File: config.mk
export PLATFORM = asap7
export DESIGN_NAME = store_retire_buffer_flat
export DESIGN_NICKNAME = d
export VERILOG_FILES = /design/src/rtl/store_retire_buffer_if.sv /design/src/rtl/store_retire_buffer.sv /design/src/flat_wrapper.sv
export SDC_FILE = /design/constraint.sdc
export NUM_CORES = 1
export LEC_CHECK = 0
export BUFFER_PORTS_ARGS = -buffer_cell BUFx2_ASAP7_75t_R
export CORE_MARGIN = 1
export CORE_UTILIZATION = 40
export CORNER = WC
export DETAILED_ROUTE_END_ITERATION = 8
export SYNTH_ARGS = -nofsm -noshare
export SYNTH_HDL_FRONTEND = slang
export SYNTH_SLANG_ARGS = --single-unit
File: constraint.sdc
# times in ps, capacitances in fF
create_clock -name clock -period 1280 [get_ports clock]
set_input_delay 64 -clock clock [delete_from_list [all_inputs] [get_ports clock]]
set_output_delay 64 -clock clock [all_outputs]
set_load 1 [all_outputs]
File: src/rtl/store_retire_buffer_if.sv
// Port bundle for the post-retire store FIFO: retire-side enqueue, Dmem-side drain,
// and the load-conflict query. The buffer takes the slave modport.
interface store_retire_buffer_if #(
  parameter int DEPTH = 4,
  parameter int XLEN  = 32
);
  localparam int CNT_W = $clog2(DEPTH + 1);

  logic [1:0]       in_command;
  logic [1:0]       in_size;
  logic [XLEN-1:0]  in_addr;
  logic [XLEN-1:0]  in_data;
  logic             full;
  logic             empty;
  logic [CNT_W-1:0] count;
  logic             overflow;

  logic             Dmem_grant;
  logic [1:0]       proc2Dmem_command;
  logic [1:0]       proc2Dmem_size;
  logic [XLEN-1:0]  proc2Dmem_addr;
  logic [XLEN-1:0]  proc2Dmem_data;

  logic             ld_valid;
  logic [XLEN-1:0]  ld_addr;
  logic             ld_conflict;

  modport master (
    output in_command, in_size, in_addr, in_data, Dmem_grant, ld_valid, ld_addr,
    input  full, empty, count, overflow,
    input  proc2Dmem_command, proc2Dmem_size, proc2Dmem_addr, proc2Dmem_data,
    input  ld_conflict
  );

  modport slave (
    input  in_command, in_size, in_addr, in_data, Dmem_grant, ld_valid, ld_addr,
    output full, empty, count, overflow,
    output proc2Dmem_command, proc2Dmem_size, proc2Dmem_addr, proc2Dmem_data,
    output ld_conflict
  );
endinterface

File: src/rtl/store_retire_buffer.sv
// In-order queue of committed stores draining to Dmem on arbiter grant; also flags
// loads that hit a pending or incoming store at word granularity.
module store_retire_buffer #(
  parameter int DEPTH = 4,
  parameter int XLEN  = 32
) (
  input  logic                  clock,
  input  logic                  reset,
  store_retire_buffer_if.slave  sb
);
  localparam int PTR_W = $clog2(DEPTH);
  localparam int CNT_W = $clog2(DEPTH + 1);
  localparam logic [1:0] BUS_NONE  = 2'd0;
  localparam logic [1:0] BUS_STORE = 2'd2;

  logic [1:0]       size_q [DEPTH];
  logic [XLEN-1:0]  addr_q [DEPTH];
  logic [XLEN-1:0]  data_q [DEPTH];
  logic [PTR_W-1:0] head_q;
  logic [PTR_W-1:0] tail_q;
  logic [CNT_W-1:0] count_q;
  logic             overflow_q;

  logic             full_w;
  logic             empty_w;
  logic             store_req;
  logic             do_enq;
  logic             do_deq;
  logic             pend_hit;
  logic [PTR_W-1:0] off;
  logic             ld_addr_lsb_unused;

  assign full_w    = (count_q == CNT_W'(DEPTH));
  assign empty_w   = (count_q == '0);
  assign store_req = (sb.in_command == BUS_STORE);
  // Full refuses the store even when the head drains in the same cycle.
  assign do_enq    = store_req && !full_w;
  assign do_deq    = !empty_w && sb.Dmem_grant;

  always_ff @(posedge clock or negedge reset) begin
    if (!reset) begin
      head_q     <= '0;
      tail_q     <= '0;
      count_q    <= '0;
      overflow_q <= 1'b0;
    end else begin
      if (do_enq) tail_q <= tail_q + 1'b1;
      if (do_deq) head_q <= head_q + 1'b1;
      case ({do_enq, do_deq})
        2'b10:   count_q <= count_q + 1'b1;
        2'b01:   count_q <= count_q - 1'b1;
        default: count_q <= count_q;
      endcase
      if (store_req && full_w) overflow_q <= 1'b1;
    end
  end

  always_ff @(posedge clock or negedge reset) begin
    if (!reset) begin
      for (int i = 0; i < DEPTH; i++) begin
        size_q[i] <= '0;
        addr_q[i] <= '0;
        data_q[i] <= '0;
      end
    end else if (do_enq) begin
      size_q[tail_q] <= sb.in_size;
      addr_q[tail_q] <= sb.in_addr;
      data_q[tail_q] <= sb.in_data;
    end
  end

  // Validity is positional: entry i is live when its distance from head is below count.
  always_comb begin
    pend_hit = 1'b0;
    off      = '0;
    for (int i = 0; i < DEPTH; i++) begin
      off = PTR_W'(i) - head_q;
      if ((CNT_W'(off) < count_q) && (addr_q[i][XLEN-1:2] == sb.ld_addr[XLEN-1:2]))
        pend_hit = 1'b1;
    end
  end

  assign ld_addr_lsb_unused = ^sb.ld_addr[1:0];

  assign sb.ld_conflict = sb.ld_valid &&
                          (pend_hit || (store_req && (sb.in_addr[XLEN-1:2] == sb.ld_addr[XLEN-1:2])));

  assign sb.full              = full_w;
  assign sb.empty             = empty_w;
  assign sb.count             = count_q;
  assign sb.overflow          = overflow_q;
  assign sb.proc2Dmem_command = empty_w ? BUS_NONE : BUS_STORE;
  assign sb.proc2Dmem_size    = size_q[head_q];
  assign sb.proc2Dmem_addr    = addr_q[head_q];
  assign sb.proc2Dmem_data    = data_q[head_q];
endmodule

File: src/flat_wrapper.sv
// flat-port wrapper written by rule: the top's interface ports become plain ports
module store_retire_buffer_flat 
#(
  parameter int DEPTH = 4,
  parameter int XLEN  = 32
)
  (clock, reset, sb_in_command, sb_in_size, sb_in_addr, sb_in_data, sb_Dmem_grant, sb_ld_valid, sb_ld_addr, sb_full, sb_empty, sb_count, sb_overflow, sb_proc2Dmem_command, sb_proc2Dmem_size, sb_proc2Dmem_addr, sb_proc2Dmem_data, sb_ld_conflict);
  store_retire_buffer_if #(.DEPTH(DEPTH), .XLEN(XLEN)) sb_i ();
  input  logic clock;
  input  logic reset;
  input wire logic [$bits(sb_i.in_command)-1:0] sb_in_command;
  input wire logic [$bits(sb_i.in_size)-1:0] sb_in_size;
  input wire logic [$bits(sb_i.in_addr)-1:0] sb_in_addr;
  input wire logic [$bits(sb_i.in_data)-1:0] sb_in_data;
  input wire logic [$bits(sb_i.Dmem_grant)-1:0] sb_Dmem_grant;
  input wire logic [$bits(sb_i.ld_valid)-1:0] sb_ld_valid;
  input wire logic [$bits(sb_i.ld_addr)-1:0] sb_ld_addr;
  output wire logic [$bits(sb_i.full)-1:0] sb_full;
  output wire logic [$bits(sb_i.empty)-1:0] sb_empty;
  output wire logic [$bits(sb_i.count)-1:0] sb_count;
  output wire logic [$bits(sb_i.overflow)-1:0] sb_overflow;
  output wire logic [$bits(sb_i.proc2Dmem_command)-1:0] sb_proc2Dmem_command;
  output wire logic [$bits(sb_i.proc2Dmem_size)-1:0] sb_proc2Dmem_size;
  output wire logic [$bits(sb_i.proc2Dmem_addr)-1:0] sb_proc2Dmem_addr;
  output wire logic [$bits(sb_i.proc2Dmem_data)-1:0] sb_proc2Dmem_data;
  output wire logic [$bits(sb_i.ld_conflict)-1:0] sb_ld_conflict;
  assign sb_i.in_command = sb_in_command;
  assign sb_i.in_size = sb_in_size;
  assign sb_i.in_addr = sb_in_addr;
  assign sb_i.in_data = sb_in_data;
  assign sb_i.Dmem_grant = sb_Dmem_grant;
  assign sb_i.ld_valid = sb_ld_valid;
  assign sb_i.ld_addr = sb_ld_addr;
  assign sb_full = sb_i.full;
  assign sb_empty = sb_i.empty;
  assign sb_count = sb_i.count;
  assign sb_overflow = sb_i.overflow;
  assign sb_proc2Dmem_command = sb_i.proc2Dmem_command;
  assign sb_proc2Dmem_size = sb_i.proc2Dmem_size;
  assign sb_proc2Dmem_addr = sb_i.proc2Dmem_addr;
  assign sb_proc2Dmem_data = sb_i.proc2Dmem_data;
  assign sb_ld_conflict = sb_i.ld_conflict;
  store_retire_buffer #(.DEPTH(DEPTH), .XLEN(XLEN)) u_core (.clock(clock), .reset(reset), .sb(sb_i));
endmodule
File: asap7_excerpts/config.mk
# From asap7/config.mk (excerpt)
# A value set with ?= is a default, which the design's own settings replace.
export DONT_USE_CELLS          = *x1p*_ASAP7* *xp*_ASAP7*
export DONT_USE_CELLS          += SDF* ICG*
export IO_PLACER_H             ?= M4
export IO_PLACER_V             ?= M5
export PLACE_DENSITY ?= 0.60
export MIN_ROUTING_LAYER       ?= M2
export MIN_CLK_ROUTING_LAYER   ?= M4
export MAX_ROUTING_LAYER       ?= M7
File: asap7_excerpts/tech.lef
# From asap7/lef/asap7_tech_1x_201209.lef (excerpt)
LAYER M2
  TYPE ROUTING ;
  DIRECTION HORIZONTAL ;
  WIDTH 0.018 ;
  PITCH 0.045 0.036 ;
END M2
LAYER M3
  TYPE ROUTING ;
  DIRECTION VERTICAL ;
  PITCH 0.036 ;
  WIDTH 0.018 ;
END M3
LAYER M4
  TYPE ROUTING ;
  DIRECTION HORIZONTAL ;
  PITCH 0.048 ;
  WIDTH 0.024 ;
END M4
LAYER M5
  TYPE ROUTING ;
  DIRECTION VERTICAL ;
  PITCH 0.048 ;
  WIDTH 0.024 ;
END M5
LAYER M6
  TYPE ROUTING ;
  DIRECTION HORIZONTAL ;
  PITCH 0.064 ;
  WIDTH 0.032 ;
END M6
LAYER M7
  TYPE ROUTING ;
  DIRECTION VERTICAL ;
  PITCH 0.064 ;
  WIDTH 0.032 ;
  TYPE ROUTING ;
  DIRECTION VERTICAL ;
END M7
# From asap7/lef/asap7sc7p5t_28_R_1x_220121a.lef (excerpt)
SITE asap7sc7p5t
  CLASS CORE ;
  SIZE 0.054 BY 0.270 ;
END asap7sc7p5t
File: asap7_excerpts/setRC.tcl
# From asap7/setRC.tcl (excerpt)
# kohm/um and fF/um, for estimates until the routed wires are extracted.
set_layer_rc -layer M2 -resistance 4.62311E-02 -capacitance 1.84542E-01
set_layer_rc -layer M3 -resistance 3.63251E-02 -capacitance 1.53955E-01
set_layer_rc -layer M4 -resistance 2.03083E-02 -capacitance 1.89434E-01
set_layer_rc -layer M5 -resistance 1.93005E-02 -capacitance 1.71593E-01
set_layer_rc -layer M6 -resistance 1.18619E-02 -capacitance 1.76146E-01
set_layer_rc -layer M7 -resistance 1.25311E-02 -capacitance 1.47030E-01
set_wire_rc -signal -resistance 3.23151E-02 -capacitance 1.73323E-01
set_wire_rc -clock -resistance 5.13971E-02 -capacitance 1.44549E-01
File: asap7_excerpts/cells.lib
/* An excerpt, not the whole library; the values are those that the flow read. Cells: for some kinds
   of gate, the type with the most instances after synthesis of the first run. Some cells of the
   worst setup path after layout of the first run are included. Delay tables are given for some arcs
   of that path. Of an arc's conditions, only those that set its delay on the path are kept. Units
   and nominal conditions, the same in each file, are given once. Other cells, attributes and tables
   are omitted. */
/* asap7/lib/NLDM/asap7sc7p5t_AO_RVT_SS_nldm_211120.lib.gz */
library (asap7sc7p5t_AO_RVT_SS_nldm_211120) {
  delay_model : table_lookup;
  capacitive_load_unit (1,ff);
  leakage_power_unit : "1pW";
  time_unit : "1ps";
  voltage_unit : "1V";
  nom_temperature : 100;
  nom_voltage : 0.63;
  operating_conditions (PVT_0P63V_100C) {
    process : 1;
    temperature : 100;
    voltage : 0.63;
  }
  cell (AO21x1_ASAP7_75t_R) {
    area : 0.08748;
    leakage_power () {
      value : 1595.57;
    }
    pin (Y) {
      direction : output;
      function : "(A1 * A2) + (B)";
    }
    pin (A1) {
      direction : input;
      capacitance : 0.514506;
    }
    pin (A2) {
      direction : input;
      capacitance : 0.528252;
    }
    pin (B) {
      direction : input;
      capacitance : 0.529141;
    }
  }
}
/* asap7/lib/NLDM/asap7sc7p5t_INVBUF_RVT_SS_nldm_220122.lib.gz */
library (asap7sc7p5t_INVBUF_RVT_SS_nldm_211120) {
  lu_table_template (delay_template_7x7_x1) {
    variable_1 : input_net_transition;
    variable_2 : total_output_net_capacitance;
  }
  cell (BUFx24_ASAP7_75t_R) {
    area : 0.4374;
    pin (Y) {
      direction : output;
      function : "A";
      timing () {
        related_pin : "A";
        timing_sense : positive_unate;
        timing_type : combinational;
        cell_rise (delay_template_7x7_x1) {
          index_1 ("5, 10, 20, 40, 80, 160, 320");
          index_2 ("23.04, 46.08, 92.16, 184.32, 368.64, 737.28, 1474.56");
          values ( \
            "35.2064, 43.4523, 58.2486, 86.5728, 142.597, 254.351, 477.698", \
            "37.1758, 45.3105, 60.2255, 88.4899, 144.55, 256.358, 479.681", \
            "40.6042, 48.852, 63.6571, 91.9941, 148.024, 259.783, 483.133", \
            "48.2269, 56.4308, 71.2129, 99.5356, 155.561, 267.317, 490.671", \
            "61.0444, 69.3758, 84.1965, 112.515, 168.499, 280.262, 503.585", \
            "79.106, 87.7935, 102.736, 131.204, 187.21, 298.76, 522.093", \
            "104.029, 113.423, 128.917, 157.314, 213.264, 325.571, 548.032" \
          );
        }
      }
    }
    pin (A) {
      direction : input;
      capacitance : 2.18565;
    }
  }
}
/* asap7/lib/NLDM/asap7sc7p5t_OA_RVT_SS_nldm_211120.lib.gz */
library (asap7sc7p5t_OA_RVT_SS_nldm_211120) {
  lu_table_template (delay_template_7x7_x1) {
    variable_1 : input_net_transition;
    variable_2 : total_output_net_capacitance;
  }
  cell (OAI21x1_ASAP7_75t_R) {
    area : 0.11664;
    pin (Y) {
      direction : output;
      function : "(!A1 * !A2) + (!B)";
      timing () {
        related_pin : "B";
        timing_sense : negative_unate;
        timing_type : combinational;
        when : "(!A1 * A2)";
        cell_fall (delay_template_7x7_x1) {
          index_1 ("5, 10, 20, 40, 80, 160, 320");
          index_2 ("0.72, 1.44, 2.88, 5.76, 11.52, 23.04, 46.08");
          values ( \
            "11.4153, 14.6976, 21.1678, 33.7366, 58.9104, 109.034, 209.31", \
            "12.956, 16.2643, 22.6897, 35.372, 60.4675, 110.628, 210.918", \
            "16.2831, 19.6217, 26.0018, 38.6751, 63.8983, 114.026, 214.193", \
            "21.2404, 25.5968, 32.918, 45.6785, 70.674, 120.624, 220.797", \
            "27.8851, 33.9448, 43.7124, 59.3138, 84.8061, 134.846, 234.697", \
            "37.1255, 45.199, 58.4517, 79.5789, 112.051, 162.29, 262.003", \
            "50.0386, 60.8046, 78.3693, 106.97, 150.131, 216.462, 319.775" \
          );
        }
      }
    }
    pin (A1) {
      direction : input;
      capacitance : 1.02824;
    }
    pin (A2) {
      direction : input;
      capacitance : 0.874367;
    }
    pin (B) {
      direction : input;
      capacitance : 1.16756;
    }
  }
}
/* asap7/lib/NLDM/asap7sc7p5t_SEQ_RVT_SS_nldm_220123.lib */
library (asap7sc7p5t_SEQ_RVT_SS_nldm_220123) {
  cell (DFFASRHQNx1_ASAP7_75t_R) {
    area : 0.37908;
    leakage_power () {
      value : 4004.39;
    }
    pin (QN) {
      direction : output;
      function : "IQN";
    }
    pin (CLK) {
      direction : input;
      capacitance : 0.433982;
    }
    pin (D) {
      direction : input;
      capacitance : 0.527811;
    }
    pin (RESETN) {
      direction : input;
      capacitance : 0.704025;
    }
    pin (SETN) {
      direction : input;
      capacitance : 1.02641;
    }
    ff (IQN,IQNN) {
      clear : "!SETN";
      clocked_on : "CLK";
      next_state : "!D";
      preset : "!RESETN";
    }
  }
}
/* asap7/lib/NLDM/asap7sc7p5t_SIMPLE_RVT_SS_nldm_211120.lib.gz */
library (asap7sc7p5t_SIMPLE_RVT_SS_nldm_211120) {
  cell (NOR2x1_ASAP7_75t_R) {
    area : 0.08748;
    leakage_power () {
      value : 1352.53;
    }
    pin (Y) {
      direction : output;
      function : "(!A * !B)";
    }
    pin (A) {
      direction : input;
      capacitance : 0.940205;
    }
    pin (B) {
      direction : input;
      capacitance : 0.955654;
    }
  }
}
* The excerpt's cells in the synthesized netlist of the first run *
cells by type
  library cell                   number  total area (um^2)
  AO21x1                         337     29.481
  DFFASRHQNx1                    272     103.110
  NOR2x1                         270     23.620
  OAI21x1                        62      7.232
  types not in the excerpt (29)  653     66.004
  total                          1594    229.445

* Cell delays on the worst setup path of the routed design of the first run *
Extracted parasitics: loads include the wires, and delays are computed at the effective capacitance, not at the whole load.

start of the path
  path type = reg2out
  clock arrival at the launching flip-flop = 127.4 ps

arcs
  library cell  pins       edge in and out  input wire delay (ps)  slew at the input (ps)  fanout  load capacitance (fF)  arc delay (ps)  output arrival (ps)
  DFFASRHQNx1   CLK to QN  rise to rise     0.0                    21.9                    2       2.86                   103.0           230.4
  BUFx3         A to Y     rise to rise     0.1                    62.3                    56      46.57                  120.6           351.1
  BUFx6f        A to Y     rise to rise     3.3                    252.8                   9       9.16                   73.3            427.7
  BUFx24        A to Y     rise to rise     2.5                    37.2                    57      47.52                  46.1            476.3
  BUFx24        A to Y     rise to rise     21.7                   82.6                    47      38.50                  60.3            558.3
  BUFx2         A to Y     rise to rise     17.6                   71.0                    39      31.05                  128.8           704.8
  OR2x2         B to Y     rise to rise     24.1                   256.6                   1       1.25                   74.7            803.6
  OAI21x1       B to Y     rise to fall     0.1                    24.8                    1       0.63                   17.0            820.7
  AO21x1        A2 to Y    fall to fall     0.1                    45.7                    1       1.00                   41.3            862.1
  BUFx2         A to Y     fall to fall     0.1                    21.6                    1       1.13                   32.5            894.7

end of the path
  data arrival time = 894.8 ps
  required time = 1216.0 ps
  setup slack = 321.2 ps

==> flow_metrics.py, run 1 <==
metrics = {
    "outcome": {
        "status": "finished clean",
    },
    "route": {
        "avgViaCountPerCell": 7.305,
        "drtIter0Drc": 369,
        "routed_wl_um": 5898,
        "vias": 16520,
        "routedWlPerCell_um": 2.607,
        "route.detailed.drc": 0,
        "drtPass1Iterations": 4,
        "ant_nets": 0,
    },
    "cells_and_area": {
        "antenna_cells": 0,
        "fillers": 2962,
        "layout.nets": 2177,
        "utilization": 0.4722,
        "layout-drive-gt1-share": 0.2900,
        "area_delta_synth_final_pct": 16.99,
    },
    "clock_network": {
        "cts_buffer_depth": 3,
        "cts.clk_slew.worst_paths_ps": 24,
        "holdBufCountCts": 106,
        "cts_tree": "done",
        "postCtsSetupBuffers": 0,
        "htreeDepth": 1,
        "clockRootBuffer": "BUFx8",
        "cts_sinks": 272,
        "cts_inserted_buffers": 19,
        "insertion_delay_ps": 127,
    },
    "yosys": {
        "synthArstFlopShare": 1.000,
        "syn_area_per_cell_um2": 0.1439,
        "ys_top_cells_by_count": "AO21x1, DFFASRHQNx1, NOR2x1, INVx1, XNOR2x2",
        "yosysTopAreaCellShare": 0.4494,
        "netlist_area_um2": 229.4,
        "synth.most_common_cell": "AO21x1",
        "synth_cell_types": 33,
        "yosysTopAreaCell": "DFFASRHQNx1",
        "dominantRegCellSynth": "DFFASRHQNx1",
        "synth_area_leaders": "DFFASRHQNx1, AO21x1, NOR2x1",
        "ys_seq_area_frac": 0.4494,
        "yosys_warnings": 1,
        "ys_ff_latch": 272,
        "syn_inst": 1594,
    },
    "timing": {
        "fin_crit_ps": 958.8,
        "finalSetupViolCount": 0,
        "min_period_over_period": 0.7491,
        "setup_tns_ps": 0,
        "hold_viol": 0,
        "tightest_slew_ps": 278.8,
        "slew_headroom": 0.1287,
        "drv_slew": 0,
        "skew_ps": 8.068,
        "rsz0062_at_grt": "no",
        "fmax_ghz": 1.043,
    },
    "setup_path": {
        "cp_max_fo": 57,
        "cp_slowest_cell": "BUFx2",
        "path_cells": "BUFx3 -> BUFx6f -> BUFx24 -> BUFx24 -> BUFx2 -> OR2x2 -> OAI21x1 -> AO21x1 -> BUFx2",
        "r2r_start": "u_core.sb.count[2]$_DFFE_PN0P_",
        "crit_path_end_kind": "output pin",
        "arrival_ps": 895,
        "required_ps": 1216,
        "critical_path_class": "reg -> out",
        "startpoint_type": "flip-flop",
        "critPathMaxStageDelay_ps": 129,
        "critPathLaunch": "u_core.head_q[0]$_DFFE_PN0P_",
    },
    "global_routing": {
        "grt_pass1_wl_um": 8715,
        "track_usage": 0.1032,
        "grt_pass1_vias": 14630,
        "grt_overflow": 0,
        "grt_start_max_net_pins": 112,
    },
    "floorplanning": {
        "dieWidth_um": 25.95,
        "start_util": 0.4037,
        "fp.dieH_um": 25.95,
        "die_area_um2": 673.4,
        "coreArea_um2": 568.4,
        "rows": 88,
        "ioPinCount": 179,
    },
    "power": {
        "power.density_mw_per_mm2": 4622,
        "power_frac_clock": 0.136,
        "swShare": 0.3625,
        "peakVddDrop_mv": 1.201,
        "switching_power_uw": 449.6,
        "power_leakage_uw": 2.333,
        "p_int_uw": 788.5,
        "pwr-share-comb": 0.503,
        "p_seq_frac": 0.362,
    },
    "placement": {
        "portBuffers": 175,
        "globalplace.congestion": 0.6132,
        "hpwl_um": 3846,
    },
    "min_path": {
        "min_from": "sb_in_addr[13]",
        "hold_path.class": "in -> reg",
    },
    "job": {
        "maxCapViolCount": 0,
    },
}
==> cells in the final DEF, fill, tap and decap left out, drive strengths merged, types with 62 or more instances in the layout <==
| master | count |
|---|---|
| AO21 | 337 |
| BUF | 337 |
| DFFASRHQN | 272 |
| INV | 106 |
| NAND2 | 69 |
| NOR2 | 271 |
| OA211 | 67 |
| OAI21 | 62 |
| OR2 | 63 |
| TIEHI | 272 |
| XNOR2 | 108 |
==> sequential cells by signal, indices dropped and copies added (netlist names) <==
| signal | count |
|---|---|
| u_core.size_q | 8 |
| u_core.sb.overflow | 1 |
| u_core.addr_q | 128 |
| u_core.tail_q | 2 |
| u_core.sb.count | 3 |
| u_core.data_q | 128 |
| u_core.head_q | 2 |
==> metrics by stage <==
step,area (um2),hold WS [ps],setup WS (ps),std cells,power [uW]
after floorplan,241.3,35.75,792.0,1865,931.3
after global placement,251.1,98.30,475.0,2111,1060
after detailed placement,251.1,99.28,472.3,2111,1065
after CTS,266.9,0.01729,333.1,2251,1240
after global routing,268.4,0.4659,281.3,2262,1289
final,268.4,2.533,321.2,2262,1241
==> layer usage <==
metal  track usage  up-vias  routed length (um)
M7               0        -                   0
M6               0        0                   0
M5         0.02573        0                 235
M4         0.02322      153                 581
M3          0.2062     1042                2841
M2          0.2496     9362                2240
M1               -     5967                   -
==> logic make-up (layout without fill, tap and decap cells) <==
kind of cell             count (synthesis)  after routing  synth area share
XOR/XNOR                               122            122           0.08598
AO/OA/AOI/OAI                          505            505            0.2178
AND/OR/NAND/NOR                        468            468            0.1819
buffers and inverters                  223            444           0.06342
flip-flops                             272            272            0.4494
adder cells (fa/ha/maj)                  2              2          0.001144
other                                    2            273         0.0003813
==> cell type report <==
| cell class | count | area, um2 | area share |
|---|---|---|---|
| multi-input cells | 1097 | 111.7 | 0.4161 |
| flip-flops and latches | 272 | 103.1 | 0.3841 |
| repair buffers | 309 | 24.09 | 0.08973 |
| tie cells | 273 | 11.94 | 0.04449 |
| clock buffers | 28 | 7.144 | 0.02662 |
| well taps | 176 | 5.132 | 0.01912 |
| inverters | 101 | 4.520 | 0.01684 |
| clock inverters | 6 | 0.7873 | 0.002933 |
==> critical path, delay by kind of cell, from the launching register on <==
family	cells	cell delay, ps
flip-flops	1	103
AND/OR/NAND/NOR	1	75
buffers and inverters	6	462
AO/OA/AOI/OAI	2	58
==> final timing paths <==
kind	end	slack (ps)	cells past startpoint
max	sb_proc2Dmem_data[4]	321	9
max reg2reg	u_core.data_q[25]$_DFFE_PN0P_	620	7
min reg2reg	u_core.sb.overflow$_DFFE_PN0P_	102	2
min	u_core.addr_q[77]$_DFFE_PN0P_	3	3
min in group asynchronous	u_core.addr_q[7]$_DFFE_PN0P_	3	3
max in group asynchronous	u_core.addr_q[90]$_DFFE_PN0P_	1172	3
==> power by group through the flow <==
stage / combinational (uW) / sequential (uW) / clock [uW]
2_1_floorplan: 496 / 435 / 0
5_1_grt: 656 / 456 / 177
4_1_cts: 622 / 448 / 170
3_5_place_dp: 614 / 451 / 0
6_report: 624 / 448 / 168
3_3_place_gp: 611 / 449 / 0
(Power assumes the default switching activity.)
==> run 2: changes to the inputs <==
Clock period 1280 ps to 910 ps, I/O delays scaled along.
==> flow_metrics.py, run 2 (same netlist as run 1, synthesis figures left out) <==
metrics = {
    "setup_path": {
        "critPathMaxStageDelay_ps": 160,
        "critical_path_class": "reg -> out",
        "required_ps": 865,
        "cp_max_fo": 80,
        "path_common_cell": "BUFx2",
        "arrival_ps": 757,
        "cp_slowest_cell": "BUFx2",
        "startpoint_type": "flip-flop",
        "crit_path_end_kind": "output pin",
        "path_cells": "BUFx5 -> BUFx2 -> OR2x2 -> OAI21x1 -> AO21x1 -> BUFx2",
    },
    "timing": {
        "setup_tns_ps": 0,
        "hold_viol": 0,
        "tightest_slew_ps": 293.4,
        "skew_ps": 9.570,
        "fin_crit_ps": 802.5,
        "fmax_ghz": 1.246,
        "rsz0062_at_grt": "no",
        "finalSetupViolCount": 0,
        "min_period_over_period": 0.8819,
        "slew_headroom": 0.08325,
        "drv_slew": 0,
    },
    "clock_network": {
        "cts_sinks": 272,
        "clockRootBuffer": "BUFx8",
        "cts.clk_slew.worst_paths_ps": 23,
        "htreeDepth": 1,
        "insertion_delay_ps": 124,
        "cts_tree": "done",
        "cts_buffer_depth": 3,
        "cts_inserted_buffers": 18,
    },
    "cells_and_area": {
        "layout_common_cells": "AO21x1, BUFx2, DFFASRHQNx1, TIEHIx1, NOR2x1",
        "antenna_cells": 0,
        "layout.nets": 2202,
        "final_common_cell": "AO21x1",
        "reg.largest.list": "u_core.addr_q x128, u_core.data_q x128, u_core.size_q x8",
        "layout-drive-gt1-share": 0.2978,
        "utilization": 0.4736,
        "fillers": 2939,
        "area_delta_synth_final_pct": 17.32,
    },
    "route": {
        "ant_nets": 0,
        "vias": 16550,
        "avgViaCountPerCell": 7.242,
        "route.detailed.drc": 0,
        "routed_wl_um": 5897,
        "drtIter0Drc": 285,
        "routedWlPerCell_um": 2.581,
        "drtPass1Iterations": 4,
    },
    "global_routing": {
        "grt_overflow": 0,
        "grt_pass1_vias": 14800,
        "track_usage": 0.1035,
        "grt_start_max_net_pins": 96,
        "grt_pass1_wl_um": 8756,
    },
    "power": {
        "p_total_uw": 1729,
        "power_leakage_uw": 2.346,
        "power.density_mw_per_mm2": 6425,
        "peakVddDrop_mv": 2.398,
    },
    "floorplanning": {
        "die_area_um2": 673.4,
        "start_util": 0.4037,
        "rows": 88,
        "coreArea_um2": 568.4,
        "dieWidth_um": 25.95,
        "ioPinCount": 179,
        "fp.dieH_um": 25.95,
    },
    "placement": {
        "globalplace.congestion": 0.6131,
        "portBuffers": 175,
        "hpwl_um": 3893,
    },
    "job": {
        "maxCapViolCount": 0,
    },
    "outcome": {
        "status": "finished clean",
    },
    "min_path": {
        "hold_path.class": "in -> reg",
    },
}
==> run 2: cell count changes in the layout (fill, tap and decap cells not counted), moves of 3 or more <==
cell	delta
BUFx5	-3
BUFx6f	+4
BUFx2	+25
INVx3	-3
==> run 2: power by group <==
part           internal [uW]  leakage [uW]  switching, uW
Clock                    126         0.155            102
Combinational            487          1.55            382
Sequential               486         0.645            144
Total                   1100          2.35            628
==> run 2: path summary, 6_finish.rpt <==
kind                                           startpoint                        endpoint  slack, ps  cells past startpoint
max                          u_core.head_q[0]$_DFFE_PN0P_           sb_proc2Dmem_addr[25]        108                      6
min                                        sb_in_data[24]  u_core.data_q[120]$_DFFE_PN0P_          8                      4
max reg2reg                u_core.sb.count[2]$_DFFE_PN0P_  u_core.addr_q[102]$_DFFE_PN0P_        260                      7
min reg2reg                u_core.sb.overflow$_DFFE_PN0P_  u_core.sb.overflow$_DFFE_PN0P_         99                      2
max in group asynchronous                           reset   u_core.data_q[39]$_DFFE_PN0P_        781                      4
min in group asynchronous                           reset    u_core.addr_q[7]$_DFFE_PN0P_         14                      4
==> run 2: critical path, delay by kind of cell (launching register included) <==
kind / cells / cell delay [ps]
buf+inv: 3 / 306
compound gates: 2 / 71
flops: 1 / 103
simple gates: 1 / 78
==> run 2: layout make-up <==
class	instances	area, um2	share of cell area
clock buffer	26	6.896	0.02562
inverter	101	4.520	0.01679
timing repair buffer	335	25.43	0.09446
tie	273	11.94	0.04436
multi-input combinational	1097	111.7	0.4150
sequential	272	103.1	0.3831
tap	176	5.132	0.01907
clock inverter	5	0.4520	0.001679
==> run 2: timing repair <==
item | 4_1_cts | 5_1_grt
endpoints found under the hold margin | 335 | 1
hold buffers | 137 | 1
setup buffers | 0 | 0
==> run 2: routing by layer <==
layer	track usage	routed length, um	up-vias
M1	-	-	6015
M2	0.2475	2244	9389
M3	0.2118	2897	999
M4	0.02299	546	142
M5	0.02262	208	2
M6	0	0	0
M7	0	0	-
==> run 2: stage by stage <==
step	hold WS, ps	std cells	setup slack [ps]	area (um2)
2_1_floorplan	17.25	1865	440.5	241.3
6_report	7.911	2285	107.5	269.2
3_5_place_dp	80.10	2116	280.7	251.7
3_3_place_gp	82.30	2116	285.5	251.7
4_1_cts	0.8840	2284	136.9	269.1
5_1_grt	0.4407	2285	85.31	269.2
==> run 3: changes to the inputs <==
Settings changed: CTS_BUF_LIST set to BUFx4_ASAP7_75t_R BUFx8_ASAP7_75t_R.
==> flow_metrics.py, run 3 (same netlist as run 1, synthesis figures left out) <==
metrics = {
    "floorplanning": {
        "fp.dieH_um": 25.95,
        "dieWidth_um": 25.95,
        "coreArea_um2": 568.4,
        "die_area_um2": 673.4,
        "start_util": 0.4037,
        "ioPinCount": 179,
        "rows": 88,
    },
    "clock_network": {
        "postCtsSetupBuffers": 0,
        "clockRootBuffer": "BUFx8",
        "cts.clk_slew.worst_paths_ps": 21,
        "cts_tree": "done",
        "cts_inserted_buffers": 38,
        "cts_sinks": 272,
        "insertion_delay_ps": 120,
        "cts_buffer_depth": 3,
        "holdBufCountCts": 135,
        "htreeDepth": 2,
    },
    "cells_and_area": {
        "layout_common_cells": "AO21x1, BUFx2, DFFASRHQNx1, TIEHIx1, NOR2x1",
        "finalInstanceArea_um2": 272.2,
        "antenna_cells": 0,
        "multi_input_comb_area_um2": 111.7,
        "area_delta_synth_final_pct": 18.62,
        "fillers": 2944,
        "seq_area_um2": 103.1,
        "layout-drive-gt1-share": 0.3096,
        "layout.nets": 2224,
        "final_common_cell": "AO21x1",
        "reg.largest.list": "u_core.addr_q x128, u_core.data_q x128, u_core.size_q x8",
    },
    "timing": {
        "fin_crit_ps": 782.1,
        "slew_headroom": 0.003280,
        "finalSetupViolCount": 0,
        "min_period_over_period": 0.8595,
        "rsz0062_at_grt": "no",
        "tightest_slew_ps": 319.0,
        "fmax_ghz": 1.279,
        "drv_slew": 0,
        "setup_tns_ps": 0,
        "skew_ps": 7.109,
        "hold_viol": 0,
    },
    "route": {
        "vias": 16770,
        "route.detailed.drc": 0,
        "drtPass1Iterations": 4,
        "routed_wl_um": 5946,
        "routedWlPerCell_um": 2.562,
        "drtIter0Drc": 334,
        "ant_nets": 0,
        "avgViaCountPerCell": 7.226,
    },
    "min_path": {
        "min_from": "sb_in_addr[28]",
        "hold_path.class": "in -> reg",
    },
    "placement": {
        "portBuffers": 175,
        "hpwl_um": 3893,
        "globalplace.congestion": 0.6131,
        "place_area_um2": 251.7,
    },
    "power": {
        "power_leakage_uw": 2.382,
        "power.density_mw_per_mm2": 6473,
        "peakVddDrop_mv": 2.408,
    },
    "setup_path": {
        "crit_path_end_kind": "output pin",
        "arrival_ps": 737,
        "critPathLaunch": "u_core.head_q[0]$_DFFE_PN0P_",
        "required_ps": 865,
        "cp_max_fo": 80,
        "r2r_start": "u_core.sb.count[2]$_DFFE_PN0P_",
        "critical_path_class": "reg -> out",
        "startpoint_type": "flip-flop",
        "reg2reg_slack_ps": 263,
    },
    "global_routing": {
        "grt_pass1_wl_um": 8833,
        "grt_overflow": 0,
        "grt_start_max_net_pins": 96,
        "track_usage": 0.1051,
        "grt_pass1_vias": 15100,
    },
    "job": {
        "maxCapViolCount": 0,
    },
    "outcome": {
        "status": "finished clean",
    },
}
==> run 3: cell type report <==
type | count | area share
clock buffers | 58 | 0.03434
clock inverters | 7 | 0.001821
inverters | 101 | 0.01661
multi-input cells | 1097 | 0.4104
flip-flops and latches | 272 | 0.3788
well taps | 176 | 0.01886
tie cells | 273 | 0.04387
repair buffers | 337 | 0.09530
==> run 3: per-stage QoR <==
step	util	setup slack [ps]	std cells	hold slack (ps)	power, uW
floorplan	-	440.5	1865	17.25	1309
global placement	0.4428	285.5	2116	82.30	1489
detailed placement	0.4428	280.7	2116	80.10	1497
CTS	0.4776	139.6	2316	0.01979	1767
global route	0.4789	96.66	2321	0.1460	1831
finish	0.4789	127.9	2321	6.001	1762
==> run 3: report_power, final <==
group	internal [uW]	switching [uW]	leakage, uW
Clock	155	104	0.180
Combinational	488	382	1.56
Sequential	486	144	0.645
==> run 3: critical path: stages (launching register included) <==
cell         delay, ps
DFFASRHQNx1        103
BUFx5              111
BUFx2              158
OR2x2               78
OAI21x1             18
AO21x1              46
BUFx2               36
==> run 3: final timing paths <==
path                                                  end  cells after the start
hold / removal              u_core.addr_q[60]$_DFFE_PN0P_                      3
setup reg to reg           u_core.data_q[101]$_DFFE_PN0P_                      7
max in group asynchronous   u_core.data_q[72]$_DFFE_PN0P_                      5
setup / recovery                    sb_proc2Dmem_addr[25]                      6
min in group asynchronous    u_core.size_q[4]$_DFFE_PN0P_                      4
hold reg to reg            u_core.sb.overflow$_DFFE_PN0P_                      2
==> run 3: layer usage <==
layer / global-route usage / routed length [um] / vias up
M5: 0.02793 / 218 / 0
M3: 0.2116 / 2915 / 976
M1: - / - / 6071
M6: 0 / 0 / 0
M7: 0 / 0 / -
M2: 0.2463 / 2233 / 9548
M4: 0.02832 / 578 / 176
